File: src/rtl/delay_timer_pkg.sv
// Shared definitions for the programmable delay/tick timer: FSM states,
// mode encodings and the prescaler width helper.
package delay_timer_pkg;

    typedef enum logic {
        TMR_IDLE = 1'b0,
        TMR_RUN  = 1'b1
    } tmr_state_e;

    localparam logic TMR_ONESHOT  = 1'b0;
    localparam logic TMR_PERIODIC = 1'b1;

    // A divide-by-one prescaler still needs a legal one-bit counter width.
    function automatic int prescale_width(input int prescale);
        return (prescale <= 1) ? 1 : $clog2(prescale);
    endfunction

endpackage

File: src/rtl/delay_timer_if.sv
// Control/status bundle between a timer client (master) and the delay timer (slave).
interface delay_timer_if #(
    parameter int WIDTH = 16
);
    logic             start;
    logic [WIDTH-1:0] period;
    logic             periodic;
    logic             abort;
    logic             busy;
    logic             done;
    logic [WIDTH-1:0] remaining;

    modport master (
        output start, period, periodic, abort,
        input  busy, done, remaining
    );

    modport slave (
        input  start, period, periodic, abort,
        output busy, done, remaining
    );
endinterface

File: src/rtl/delay_timer_prescaler.sv
// Clock divider producing one tick every PRESCALE clk cycles; clr restarts
// the division so the first tick of a run lands PRESCALE edges after start.
module tick_prescaler
    import delay_timer_pkg::*;
#(
    parameter int PRESCALE = 1
) (
    input  logic clk,
    input  logic rst,
    input  logic clr,
    output logic tick
);

    generate
        if (PRESCALE <= 1) begin : g_bypass
            logic unused_inputs;
            assign unused_inputs = ^{clk, rst, clr};
            assign tick = 1'b1;
        end else begin : g_div
            localparam int            CW   = prescale_width(PRESCALE);
            localparam logic [CW-1:0] LAST = CW'(PRESCALE - 1);

            logic [CW-1:0] cnt_q;

            always_ff @(posedge clk) begin
                if (!rst || clr) begin
                    cnt_q <= '0;
                end else if (cnt_q == LAST) begin
                    cnt_q <= '0;
                end else begin
                    cnt_q <= cnt_q + 1'b1;
                end
            end

            assign tick = (cnt_q == LAST);
        end
    endgenerate

endmodule

File: src/rtl/delay_timer.sv
// Programmable one-shot/periodic delay timer with prescaler, abort and retrigger.
// Holds the IDLE/RUN FSM, latched period and mode, remaining count and done pulse.
module delay_timer
    import delay_timer_pkg::*;
#(
    parameter int WIDTH    = 16,
    parameter int PRESCALE = 1
) (
    input  logic          clk,
    input  logic          rst,
    delay_timer_if.slave  bus
);

    localparam logic [WIDTH-1:0] ONE = WIDTH'(1);

    tmr_state_e       state_q, state_d;
    logic [WIDTH-1:0] p_q, p_d;
    logic             mode_q, mode_d;
    logic [WIDTH-1:0] rem_q, rem_d;
    logic             done_q, done_d;
    logic             load;
    logic             tick;
    logic [WIDTH-1:0] start_p;

    assign start_p = (bus.period == '0) ? ONE : bus.period;

    tick_prescaler #(
        .PRESCALE (PRESCALE)
    ) u_prescaler (
        .clk  (clk),
        .rst  (rst),
        .clr  (load),
        .tick (tick)
    );

    always_ff @(posedge clk) begin
        if (!rst) begin
            state_q <= TMR_IDLE;
            p_q     <= '0;
            mode_q  <= TMR_ONESHOT;
            rem_q   <= '0;
            done_q  <= 1'b0;
        end else begin
            state_q <= state_d;
            p_q     <= p_d;
            mode_q  <= mode_d;
            rem_q   <= rem_d;
            done_q  <= done_d;
        end
    end

    // Priority abort > start > expiry; a retrigger swallows any expiry on its edge.
    always_comb begin
        state_d = state_q;
        p_d     = p_q;
        mode_d  = mode_q;
        rem_d   = rem_q;
        done_d  = 1'b0;
        load    = 1'b0;

        if (bus.abort) begin
            state_d = TMR_IDLE;
            rem_d   = '0;
        end else if (bus.start) begin
            load    = 1'b1;
            state_d = TMR_RUN;
            p_d     = start_p;
            mode_d  = bus.periodic;
            rem_d   = start_p;
        end else begin
            case (state_q)
                TMR_RUN: begin
                    if (tick) begin
                        if (rem_q <= ONE) begin
                            done_d = 1'b1;
                            if (mode_q == TMR_PERIODIC) begin
                                rem_d = p_q;
                            end else begin
                                state_d = TMR_IDLE;
                                rem_d   = '0;
                            end
                        end else begin
                            rem_d = rem_q - ONE;
                        end
                    end
                end
                default: begin
                    state_d = TMR_IDLE;
                end
            endcase
        end
    end

    assign bus.busy      = (state_q == TMR_RUN);
    assign bus.done      = done_q;
    assign bus.remaining = rem_q;

endmodule

File: src/flat_wrapper.sv
// flat-port wrapper written by rule: the top's interface ports become plain ports
module delay_timer_flat import delay_timer_pkg::*;
#(
    parameter int WIDTH    = 16,
    parameter int PRESCALE = 1
)
  (clk, rst, bus_start, bus_period, bus_periodic, bus_abort, bus_busy, bus_done, bus_remaining);
  delay_timer_if #(.WIDTH(WIDTH)) bus_i ();
  input  logic clk;
  input  logic rst;
  input wire logic [$bits(bus_i.start)-1:0] bus_start;
  input wire logic [$bits(bus_i.period)-1:0] bus_period;
  input wire logic [$bits(bus_i.periodic)-1:0] bus_periodic;
  input wire logic [$bits(bus_i.abort)-1:0] bus_abort;
  output wire logic [$bits(bus_i.busy)-1:0] bus_busy;
  output wire logic [$bits(bus_i.done)-1:0] bus_done;
  output wire logic [$bits(bus_i.remaining)-1:0] bus_remaining;
  assign bus_i.start = bus_start;
  assign bus_i.period = bus_period;
  assign bus_i.periodic = bus_periodic;
  assign bus_i.abort = bus_abort;
  assign bus_busy = bus_i.busy;
  assign bus_done = bus_i.done;
  assign bus_remaining = bus_i.remaining;
  delay_timer #(.WIDTH(WIDTH), .PRESCALE(PRESCALE)) u_core (.clk(clk), .rst(rst), .bus(bus_i));
endmodule
File: config.mk
export PLATFORM = asap7
export DESIGN_NAME = delay_timer_flat
export DESIGN_NICKNAME = d
export VERILOG_FILES = /design/src/rtl/delay_timer_pkg.sv /design/src/rtl/delay_timer_if.sv /design/src/rtl/delay_timer_prescaler.sv /design/src/rtl/delay_timer.sv /design/src/flat_wrapper.sv
export SDC_FILE = /design/constraint.sdc
export NUM_CORES = 1
export LEC_CHECK = 0
export ABC_AREA = 1
export BUFFER_PORTS_ARGS = -buffer_cell BUFx2_ASAP7_75t_R
export CAP_MARGIN = 0
export CORE_MARGIN = 1
export CORE_UTILIZATION = 40
export CORNER = WC
export CTS_BUF_LIST = BUFx4_ASAP7_75t_R
export DETAILED_ROUTE_END_ITERATION = 7
export HOLD_SLACK_MARGIN = 8.0
export PLACE_DENSITY = 0.61
export SLEW_MARGIN = 20
export SYNTH_ARGS = -nofsm -noshare
export SYNTH_HDL_FRONTEND = slang
export SYNTH_SLANG_ARGS = --single-unit
File: constraint.sdc
# times in ps, capacitances in fF
create_clock -name clk -period 500 [get_ports clk]
set_input_delay 25 -clock clk [delete_from_list [all_inputs] [get_ports clk]]
set_output_delay 25 -clock clk [all_outputs]
set_load 0.5 [all_outputs]
After elaboration in Yosys (flattened, before gate mapping)
Cells that the tools add are included.

$add $sub $neg: 1. $mul: 0. Divide/modulo/power cells: 0. Order comparisons: 1. Equal/unequal tests: 0. Shifts and indexed selects: 0. Multiplexer cells: 10. Bitwise gates (word level): 3. Reduce and logical (&&, ||, !) cells: 5.

Operators with widths (count): $mux W16 (5); $le A16 B1 Y1 const B (1); $logic_not A16 Y1 (1); $sub A16 B1 Y16 const B (1); $mux W1 (5); $reduce_or A4 Y1 (1); $not A1 Y1 (3); $reduce_and A2 Y1 (1); $reduce_bool A2 Y1 (1); $reduce_or A2 Y1 (1).

Bits in registers: 35. Bits in latches: 0. RAM bits: 0. Memory bits (read-only): 0. Input port bits: 21. Output and inout bits: 18. Logic and storage cells: 25. Memories kept: 0.

Depth between registers and ports, before layout
Gate-level depths: netlist of the first run.

Word-level depth: 4. Gate-level depth with buffers: 10.

Cells and area by module
A second synthesis of the first run with hierarchy kept.

Cell total of the unflattened synthesis: 313. Area, all modules: 36.902 sq um.

Modules (own cells, without submodules): delay_timer (instances 1, cells an instance 311, area each 36.785 sq um, seq. area each 10.206 sq um); tick_prescaler (instances 1, cells an instance 2, area each 0.117 sq um, seq. area each 0.000 sq um).

Least setup slack after synthesis of the first run
OpenSTA, ideal clock, no wires.

Path kind: reg-to-reg. Start: reg u_core.rem_q[1], in the netlist u_core.bus.remaining[1]. End: reg u_core.rem_q[15], in the netlist u_core.bus.remaining[15]. Setup time: 29.9 ps. Arrival time: 355.1 ps. Required time: 470.1 ps. Slack: 115.0 ps. Cell stages (with the launch flop): 8. Buffers on the path: 0. Period minus slack after synthesis: 385.0 ps. Cell sequence: DFFHQNx1 > NAND2x2 > NOR2x1 > NAND2x1 > NOR2x1 > AO21x1 > OA21x2 > OAI21x1.

Word-level cells in the longest chain between the ends: 4. Elaborated cells between the ends (all ways): 5.

Ends and longest elaborated chain: from (decl) (line delay_timer.sv:19) `logic [WIDTH-1:0] rem_q, rem_d;`; from (signal assigned) (line delay_timer.sv:47) `rem_q <= rem_d;`; $sub A16 B1 Y16 / $le A16 B1 Y1 (equally long branches) (line delay_timer.sv:83, delay_timer.sv:74); $mux W16 (*) (line delay_timer.sv:74) `if (rem_q <= ONE) begin`; $mux W16 (*) (line delay_timer.sv:71) `case (state_q)`; $mux W16 (*) (line delay_timer.sv:64) `end else if (bus.start) begin`.

Every way passes the cells marked *; elsewhere a longest branch is shown, timed or not. The select of a mux whose other input is x is not followed. A chain may end at the register's enable or synchronous reset.

Final worst setup path of the first run
Start: reg u_core.rem_q[7], in the netlist u_core.bus.remaining[7]. End: reg u_core.rem_q[12], in the netlist u_core.bus.remaining[12].

The elaborated chain is that of the path after synthesis.

==> results of run 1 <==
[timing repair]
| item | CTS | global route |
|---|---|---|
| hold endpoints to repair | 26 | 0 |
| setup endpoints to repair | 0 | 0 |
| hold buffers | 22 | 0 |
| gates resized for setup | 0 | 0 |
[worst max-delay path by stage]
stage	startpoint	to	slack (ps)	depth (start not counted)
global placement	u_core.bus.remaining[4]	u_core.bus.remaining[12]	72	8
finish	u_core.bus.remaining[7]	u_core.bus.remaining[12]	65	8
detailed placement	u_core.bus.remaining[4]	u_core.bus.remaining[12]	69	8
global route	u_core.bus.remaining[10]	u_core.bus.remaining[3]	45	8
CTS	u_core.bus.remaining[7]	u_core.bus.remaining[12]	63	8
floorplan	u_core.bus.remaining[1]	u_core.bus.remaining[15]	115	7
[stage by stage]
stage / util (%) / hold WS [ps] / worst slack [ps] / area [um^2] / power [mW]
4_1_cts: 47.52 / 8.785 / 63.49 / 40.52 / 0.1688
3_5_place_dp: 44.73 / 68.23 / 69.09 / 38.14 / 0.1261
3_3_place_gp: 44.73 / 67.63 / 72.39 / 38.14 / 0.1262
2_1_floorplan: - / 34.74 / 115.0 / 34.88 / 0.1183
5_1_grt: 47.52 / 9.888 / 44.76 / 40.52 / 0.1731
6_report: 47.52 / 9.565 / 64.51 / 40.52 / 0.1679
[cell type report]
class	instances	area share [%]
clock buffer	7	1.763
clock inverter	1	0.1439
inverter	35	3.886
multi-input combinational	196	52.03
sequential	35	25.19
tap	68	4.894
timing repair buffer	67	12.09
[sequential cells by signal, indices dropped and copies added (netlist names)]
register              cells
u_core.bus.busy           1
u_core.bus.done           1
u_core.bus.remaining     16
u_core.mode_q             1
u_core.p_q               16
[worst max-delay path, delay by kind of cell (launching register included)]
kind | cells | cell delay, ps
flops | 1 | 105
buf+inv | 1 | 43
compound gates | 2 | 49
simple gates | 5 | 228
[placed cells by master (no fill, tap or decap), drive strengths merged, types with 10 or more instances in the layout]
| cell type | instances |
|---|---|
| AO21 | 11 |
| INV | 36 |
| AOI21 | 17 |
| OAI21 | 20 |
| BUF | 74 |
| DFFHQN | 35 |
| NAND2 | 45 |
| NOR2 | 37 |
| OA211 | 13 |
| OA21 | 11 |
| AOI22 | 10 |
[where the power goes]
group	leakage (nW)	switching, mW	internal (mW)
combinational	347	0.0307	0.0224
sequential	94.1	0.00337	0.0692
clock	12.3	0.0218	0.0201
[synthesized netlist by cell type]
cell type,instances
NOR2x2,3
AND2x2,9
INVx1,33
OAI22x1,2
BUFx12f,1
BUFx3,2
AOI211x1,1
INVx3,1
AO21x2,2
OA211x2,13
XOR2x2,3
NAND2x2,8
BUFx2,18
NOR2x1,34
AND4x1,2
INVx2,1
AO22x1,4
NAND3x1,3
NAND2x1,37
AND3x1,5
OAI21x1,20
AOI22x1,10
OA21x2,11
AO21x1,9
NOR3x1,3
BUFx6f,1
BUFx4f,1
DFFHQNx1,35
AOI21x1,17
[kinds of logic (layout without fill, tap and decap cells)]
logic type | after synthesis | after routing
AOI/OAI and AO/OA | 89 | 89
xor gates and xnor gates | 3 | 3
buffers and inverters | 58 | 110
DFF | 35 | 35
and+or+nand+nor | 104 | 104
[per-layer routing]
metal	GRT usage [%]	vias to the layer above	part of all wire [%]
M1	-	1044	-
M5	2.265	0	3.5
M2	19.28	1372	44
M7	0	-	0
M3	13.48	160	44
M6	0	0	0
M4	2.024	27	8.3
==> results.yml, run 1 <==
status:
  outcome: "finished clean"
timing:
  skew_ps: 5.202
  final-max-slew-violation-count: 0
  setup_viol: 0
  slew_headroom_pct: 54.24
  layout_min_cycle_time_ps: 435.5
  finalCritPeriodShare_pct: 87.10
  finalSetupTns_ps: 0
  fmax_mhz: 2296
  hold_viol_final: 0
  worst_slew_pin_slew_ps: 146.4
  rsz0062_at_grt: "false"
yosys:
  synth_cells: 289
  synth_seq_cells: 35
  syn_nets: 310
  syn_area_per_cell_um2: 0.1207
  synth-simple-area-share_pct: 29.26
  synth_warnings: 1
  synth_compound_area_share_pct: 29.81
  ys_seq_area_share_pct: 29.26
  synth.distinct_cells: 29
  synth_xor_area_share_pct: 1.380
  synthAdderAreaFrac_pct: 0
  yosysTopAreaCell: "DFFHQNx1"
  synthTopCellsByArea: "DFFHQNx1, NAND2x1, NOR2x1"
  synth_comb_area_leader: "compound AO/OA/AOI/OAI gates"
  syn_area_um2: 34.88
  synth_top_area_share_pct: 29.26
clocking:
  clk_pin_slew_ps: 33
  cts_tree: "built"
  worstSkewPairLatency_ps: 79
  root_buffer: "BUFx4"
  h-tree-depth: 2
  postCtsSetupBuffers: 0
  cts.sinks: 35
  clk_path_buf_depth: 2
  cts-buffers-inserted: 5
hold_path:
  min_path_type: "in2reg"
  min_to: "u_core.p_q[0]"
  min_path_cells: 4
  min-delay-start: "rst"
power:
  p_leak_nw: 453.2
  powerDensity_nw_per_um2: 4144
  ir_drop_uv: 1537
route:
  routed-wl-m3_um: 333
  drtPass1Iterations: 4
  vias_per_cell: 6.364
  drtAntennaViolNets: 0
  drc: 0
  vias: 2603
  wl_um: 762
  wl_m2_um: 337
  avgRoutedWirePerCell_um: 1.863
  drtIter0Drc: 54
  wl_m4_um: 63
global_routing:
  grt_usage_pct: 7.557
  grt_pass1_vias: 2397
  overflow: 0
  grt_pass1_wl_um: 1194
  grt_max_degree: 25
finish:
  multi_input_area_um2: 21.08
  num_antenna_cells: 0
  final_cells: 409
  fillers: 467
  regArea_um2: 10.21
  drive_above_1_share_pct: 36.95
  nNetsFinal: 361
  area_delta_synth_final_pct: 16.18
floorplan:
  die_h_um: 11.34
  num_rows: 34
  core-area_um2: 85.26
  die_w_um: 11.34
  die_area_um2: 128.5
  ios: 39
  initial_core_util_pct: 40.90
setup_path:
  cp.required_ps: 573
  cp_max_fo: 14
  reg2regPathDepth: 8
  criticalPathCategory: "reg2reg"
  cp_slowest_cell: "DFFHQNx1"
  slowest_delay_ps: 105
  startpoint_type: "flop"
  cp_cell_sequence: "NAND2x1 > NOR2x2 > NAND2x2 > NOR2x2 > NAND2x2 > INVx1 > AOI22x1 > OAI21x1"
  r2r_setup_slack_ps: 65
  regToRegStartpoint: "u_core.bus.remaining[7]"
  cp-end-kind: "flop"
  rr_endpoint: "u_core.bus.remaining[12]"
  arrival_ps: 508
placed_design:
  dp_hpwl_um: 607.4
  numPortBuffers: 38
  dp.cells: 379
  routabilityCongestion: 0.6190
flow_run:
  drv_cap: 0
(Power assumes the default switching activity.)
==> inputs of run 2 (changes only) <==
CTS_BUF_LIST = BUFx2_ASAP7_75t_R   (was BUFx4_ASAP7_75t_R)
==> run 2 against run 1 <==
Clock power is 20% lower. Sequential power barely moved. Count of clock-buffer cells in the layout unchanged. Die area unchanged. Largest cell class unchanged. Highest routed layer unchanged.
==> results.yml, run 2 (synthesis results as in run 1) <==
status:
  outcome: "finished clean"
global_routing:
  grt_max_degree: 25
  groute.layer.m4.usage_pct: 2.056
  grt_pass1_vias: 2441
  grtUsagem3_pct: 13.61
  grt_usage_pct: 7.602
  use_m2_pct: 19.30
  grt-busiest-layer: "M2"
  grt_pass1_wl_um: 1204
  overflow: 0
floorplan:
  num_rows: 34
  initial_core_util_pct: 40.90
  die_area_um2: 128.5
  die_h_um: 11.34
  core-area_um2: 85.26
  die_w_um: 11.34
  ios: 39
timing:
  worst_slew_pin_slew_ps: 147.0
  fmax_mhz: 2275
  finalCritPeriodShare_pct: 87.89
  setup_viol: 0
  slew_headroom_pct: 54.05
  rsz0062_at_grt: "false"
  hold_viol_final: 0
  final-max-slew-violation-count: 0
  finalSetupTns_ps: 0
  skew_ps: 8.412
  layout_min_cycle_time_ps: 439.5
route:
  drc: 0
  drtAntennaViolNets: 0
  vias_per_cell: 6.276
  avgRoutedWirePerCell_um: 1.835
  drtIter0Drc: 43
  drtPass1Iterations: 4
  vias: 2617
  wl_um: 765
power:
  power.share.sequential_pct: 45.2
  p_leak_nw: 455.8
  intPower_uw: 103.3
  pwr-share-comb_pct: 33.9
  powerDensity_nw_per_um2: 3909
  ir_drop_uv: 1297
  switchingPower_uw: 56.10
  switching_share_pct: 35.09
  pwr-share-clk_pct: 20.8
finish:
  design_area_um2: 40.90
  drive_above_1_share_pct: 38.40
  area_delta_synth_final_pct: 17.27
  layout_common_cells: "BUFx2, NAND2x1, DFFHQNx1"
  nNetsFinal: 369
  num_antenna_cells: 0
  final_common_cell: "BUFx2"
clocking:
  root_buffer: "BUFx2"
  cts.sinks: 35
  h-tree-depth: 2
  worstSkewPairLatency_ps: 78
  clk_pin_slew_ps: 53
  postCtsSetupBuffers: 0
  cts-buffers-inserted: 5
  clk_path_buf_depth: 2
  cts_tree: "built"
placed_design:
  dp_hpwl_um: 607.4
  routabilityCongestion: 0.6190
  placement.cell_area_um2: 38.14
  numPortBuffers: 38
setup_path:
  cp_max_fo: 14
  reg2regPathDepth: 8
  cp_cell_sequence: "NAND2x1 > NOR2x2 > NAND2x2 > NOR2x2 > NAND2x2 > INVx1 > AOI22x1 > OAI21x1"
  startpoint_type: "flop"
  rr_endpoint: "u_core.bus.remaining[12]"
  cp-end-kind: "flop"
  cp.required_ps: 574
  crit_family: "simple AND/OR/NAND/NOR gates"
  arrival_ps: 513
  cp_num_buf_inv: 1
  criticalPathCategory: "reg2reg"
  regToRegStartpoint: "u_core.bus.remaining[7]"
  cp_slowest_cell: "DFFHQNx1"
  r2r_setup_slack_ps: 61
  slowest_delay_ps: 111
hold_path:
  min_to: "u_core.bus.remaining[10]"
  min_path_cells: 4
  min_path_type: "in2reg"
  min-delay-start: "bus_period[10]"
flow_run:
  drv_cap: 0
==> run 2: changes by cell type in the layout (fill, tap and decap cells not counted), sizes merged <==
cell and change:
BUF +8
==> run 2: repair_timing <==
action	CTS	global route
gates resized for setup	0	0
hold buffers	29	1
hold endpoints to repair	28	1
==> run 2: through the flow <==
step | hold slack (ps) | std cells | utilization, % | power, mW | setup slack (ps)
finish | 8.763 | 417 | 47.97 | 0.1599 | 60.53
global route | 8.121 | 417 | 47.97 | 0.1650 | 41.74
CTS | 8.107 | 416 | 47.88 | 0.1605 | 59.93
detailed placement | 68.23 | 379 | 44.73 | 0.1261 | 69.09
global placement | 67.63 | 379 | 44.73 | 0.1262 | 72.39
floorplan | 34.74 | 289 | - | 0.1183 | 115.0
==> run 2: worst max-delay path by stage <==
stage	to	from	cells after the start	slack, ps
6_report	u_core.bus.remaining[12]	u_core.bus.remaining[7]	8	61
5_1_grt	u_core.bus.remaining[3]	u_core.bus.remaining[10]	8	42
4_1_cts	u_core.bus.remaining[12]	u_core.bus.remaining[7]	8	60
3_5_place_dp	u_core.bus.remaining[12]	u_core.bus.remaining[4]	8	69
3_3_place_gp	u_core.bus.remaining[12]	u_core.bus.remaining[4]	8	72
2_1_floorplan	u_core.bus.remaining[15]	u_core.bus.remaining[1]	7	115
==> run 2: per-layer routing <==
metal	share of wire, %	wire length, um
M3	44	337
M5	3.7	28
M4	8.2	63
M7	0	0
M2	44	336
M6	0	0
==> run 2: cell type report <==
class | count | area [um^2]
multi-input combinational | 196 | 21.08
clock buffer | 7 | 0.5103
timing repair buffer | 75 | 5.482
fill | 470 | 44.37
sequential | 35 | 10.21
inverter | 35 | 1.575
clock inverter | 1 | 0.05832
tap | 68 | 1.983
==> run 2: power groups by stage <==
stage | clock [mW] | combinational (mW) | sequential [mW]
final | 0.0333 | 0.0542 | 0.0723
after global routing | 0.0355 | 0.0569 | 0.0726
after detailed placement | 0 | 0.0510 | 0.0751
after CTS | 0.0339 | 0.0542 | 0.0723
after global placement | 0 | 0.0512 | 0.0751
after floorplan | 0 | 0.0438 | 0.0745
==> run 2: tightest hold or removal path: cells and delay by family <==
kind	cells	cell delay, ps
AO/OA/AOI/OAI	2	34
buffers and inverters	2	57
==> inputs of run 3 (changes only) <==
PLACE_DENSITY = unset   (was 0.61)
==> run 3 against run 2 <==
Total power fell by 0.12%. Combinational power hardly changed. Register-to-register slack got worse by 3 ps. Critical path type unchanged. Critical endpoint unchanged. Largest power group unchanged.
==> results.yml, run 3 (synthesis results as in run 1) <==
status:
  outcome: "finished clean"
placed_design:
  dp_hpwl_um: 612.9
  numPortBuffers: 38
  routabilityCongestion: 0.6383
  placement.cell_area_um2: 38.07
flow_run:
  drv_cap: 0
route:
  drtAntennaViolNets: 0
  vias: 2665
  wl_m2_um: 340
  routed-wl-m3_um: 356
  vias_per_cell: 6.453
  wl_m4_um: 58
  drtIter0Drc: 23
  wl_um: 782
  drc: 0
  drtPass1Iterations: 2
  avgRoutedWirePerCell_um: 1.893
floorplan:
  die_area_um2: 128.5
  die_h_um: 11.34
  die_w_um: 11.34
  num_rows: 34
  core-area_um2: 85.26
  ios: 39
  initial_core_util_pct: 40.90
timing:
  hold_viol_final: 0
  setup_viol: 0
  rsz0062_at_grt: "false"
  fmax_mhz: 2260
  finalCritPeriodShare_pct: 88.51
  worst_slew_pin_slew_ps: 188.7
  slew_headroom_pct: 41.04
  holdWs_ps: 7.762
  layout_min_cycle_time_ps: 442.6
  skew_ps: 9.304
  final-max-slew-violation-count: 0
  finalSetupTns_ps: 0
clocking:
  worstSkewPairLatency_ps: 79
  h-tree-depth: 2
  clk_path_buf_depth: 2
  cts-buffers-inserted: 5
  postCtsSetupBuffers: 0
  root_buffer: "BUFx2"
  holdBufCountCts: 25
  cts.sinks: 35
  cts_resized: 0
  cts_tree: "built"
  clk_pin_slew_ps: 54
finish:
  final_common_cell: "BUFx2"
  drive_above_1_share_pct: 37.68
  fillers: 463
  layout_common_cells: "BUFx2, NAND2x1, DFFHQNx1"
  area_delta_synth_final_pct: 16.43
  finish.utilization_pct: 47.62
  design_area_um2: 40.61
  nNetsFinal: 365
  num_antenna_cells: 0
power:
  p_leak_nw: 451.6
  power_uw: 159.7
  ir_drop_uv: 1160
  pwr-share-comb_pct: 33.9
  intPower_uw: 103.0
  power.share.sequential_pct: 45.3
  switchingPower_uw: 56.20
  powerDensity_nw_per_um2: 3933
  pwr-share-clk_pct: 20.8
  switching_share_pct: 35.19
setup_path:
  cp_num_buf_inv: 1
  cp.required_ps: 573
  cp_cell_sequence: "NAND2x1 > NOR2x2 > NAND2x2 > NOR2x2 > NAND2x2 > INVx1 > AOI22x1 > OAI21x1"
  crit_family: "simple AND/OR/NAND/NOR gates"
  slowest_delay_ps: 111
  cp-end-kind: "flop"
  startpoint_type: "flop"
  arrival_ps: 515
  criticalPathCategory: "reg2reg"
  cp_slowest_cell: "DFFHQNx1"
  cp_max_fo: 14
hold_path:
  min_path_type: "in2reg"
global_routing:
  grt_usage_pct: 7.786
  grt_pass1_vias: 2507
  grt_max_degree: 25
  grt_pass1_wl_um: 1243
  overflow: 0
run 3: changes by cell type in the layout (fill, tap and decap cells not counted), sizes merged:
cell,previous run,this run
BUF,82,78
run 3: power by group through the flow:
stage / logic [mW] / registers (mW) / clock network (mW)
2_1_floorplan: 0.0438 / 0.0745 / 0
3_3_place_gp: 0.0512 / 0.0751 / 0
3_5_place_dp: 0.0511 / 0.0751 / 0
4_1_cts: 0.0539 / 0.0724 / 0.0334
5_1_grt: 0.0568 / 0.0726 / 0.0347
6_report: 0.0541 / 0.0724 / 0.0332
run 3: metrics by stage:
step / worst slack, ps / instances
2_1_floorplan: 115.0 / 289
4_1_cts: 59.17 / 411
3_5_place_dp: 65.00 / 378
3_3_place_gp: 68.97 / 378
6_report: 57.45 / 413
5_1_grt: 35.96 / 413
run 3: cell type report:
cell class                 count  area [um^2]  share of cell area [%]
clock buffer                   7       0.5103                   1.257
clock inverter                 1      0.05832                  0.1436
inverter                      35        1.575                   3.878
multi-input combinational    196        21.08                   51.92
sequential                    35        10.21                   25.13
tap                           68        1.983                   4.883
timing repair buffer          71        5.190                   12.78
run 3: path summary, 6_finish.rpt:
| kind | startpoint | depth (start not counted) | end | slack, ps |
|---|---|---|---|---|
| setup / recovery | u_core.bus.remaining[7] | 8 | u_core.bus.remaining[12] | 57 |
| hold / removal | rst | 3 | u_core.p_q[0] | 8 |
| setup reg to reg | u_core.bus.remaining[7] | 8 | u_core.bus.remaining[12] | 57 |
| hold reg to reg | u_core.p_q[0] | 1 | u_core.p_q[0] | 89 |
run 3: routing by layer:
layer / vias to the layer above / global-route usage [%] / part of all wire, %
M1: 1052 / - / -
M2: 1441 / 19.39 / 43
M3: 141 / 14.47 / 46
M4: 31 / 1.863 / 7.4
M5: 0 / 2.298 / 3.5
M6: 0 / 0 / 0
M7: - / 0 / 0
run 3: worst register-to-register path: cells and delay by family, from the launching register on:
kind | cells | stage delay [ps]
buffers and inverters | 1 | 44
AND/OR/NAND/NOR | 5 | 234
AO/OA/AOI/OAI | 2 | 49
flip-flops | 1 | 111
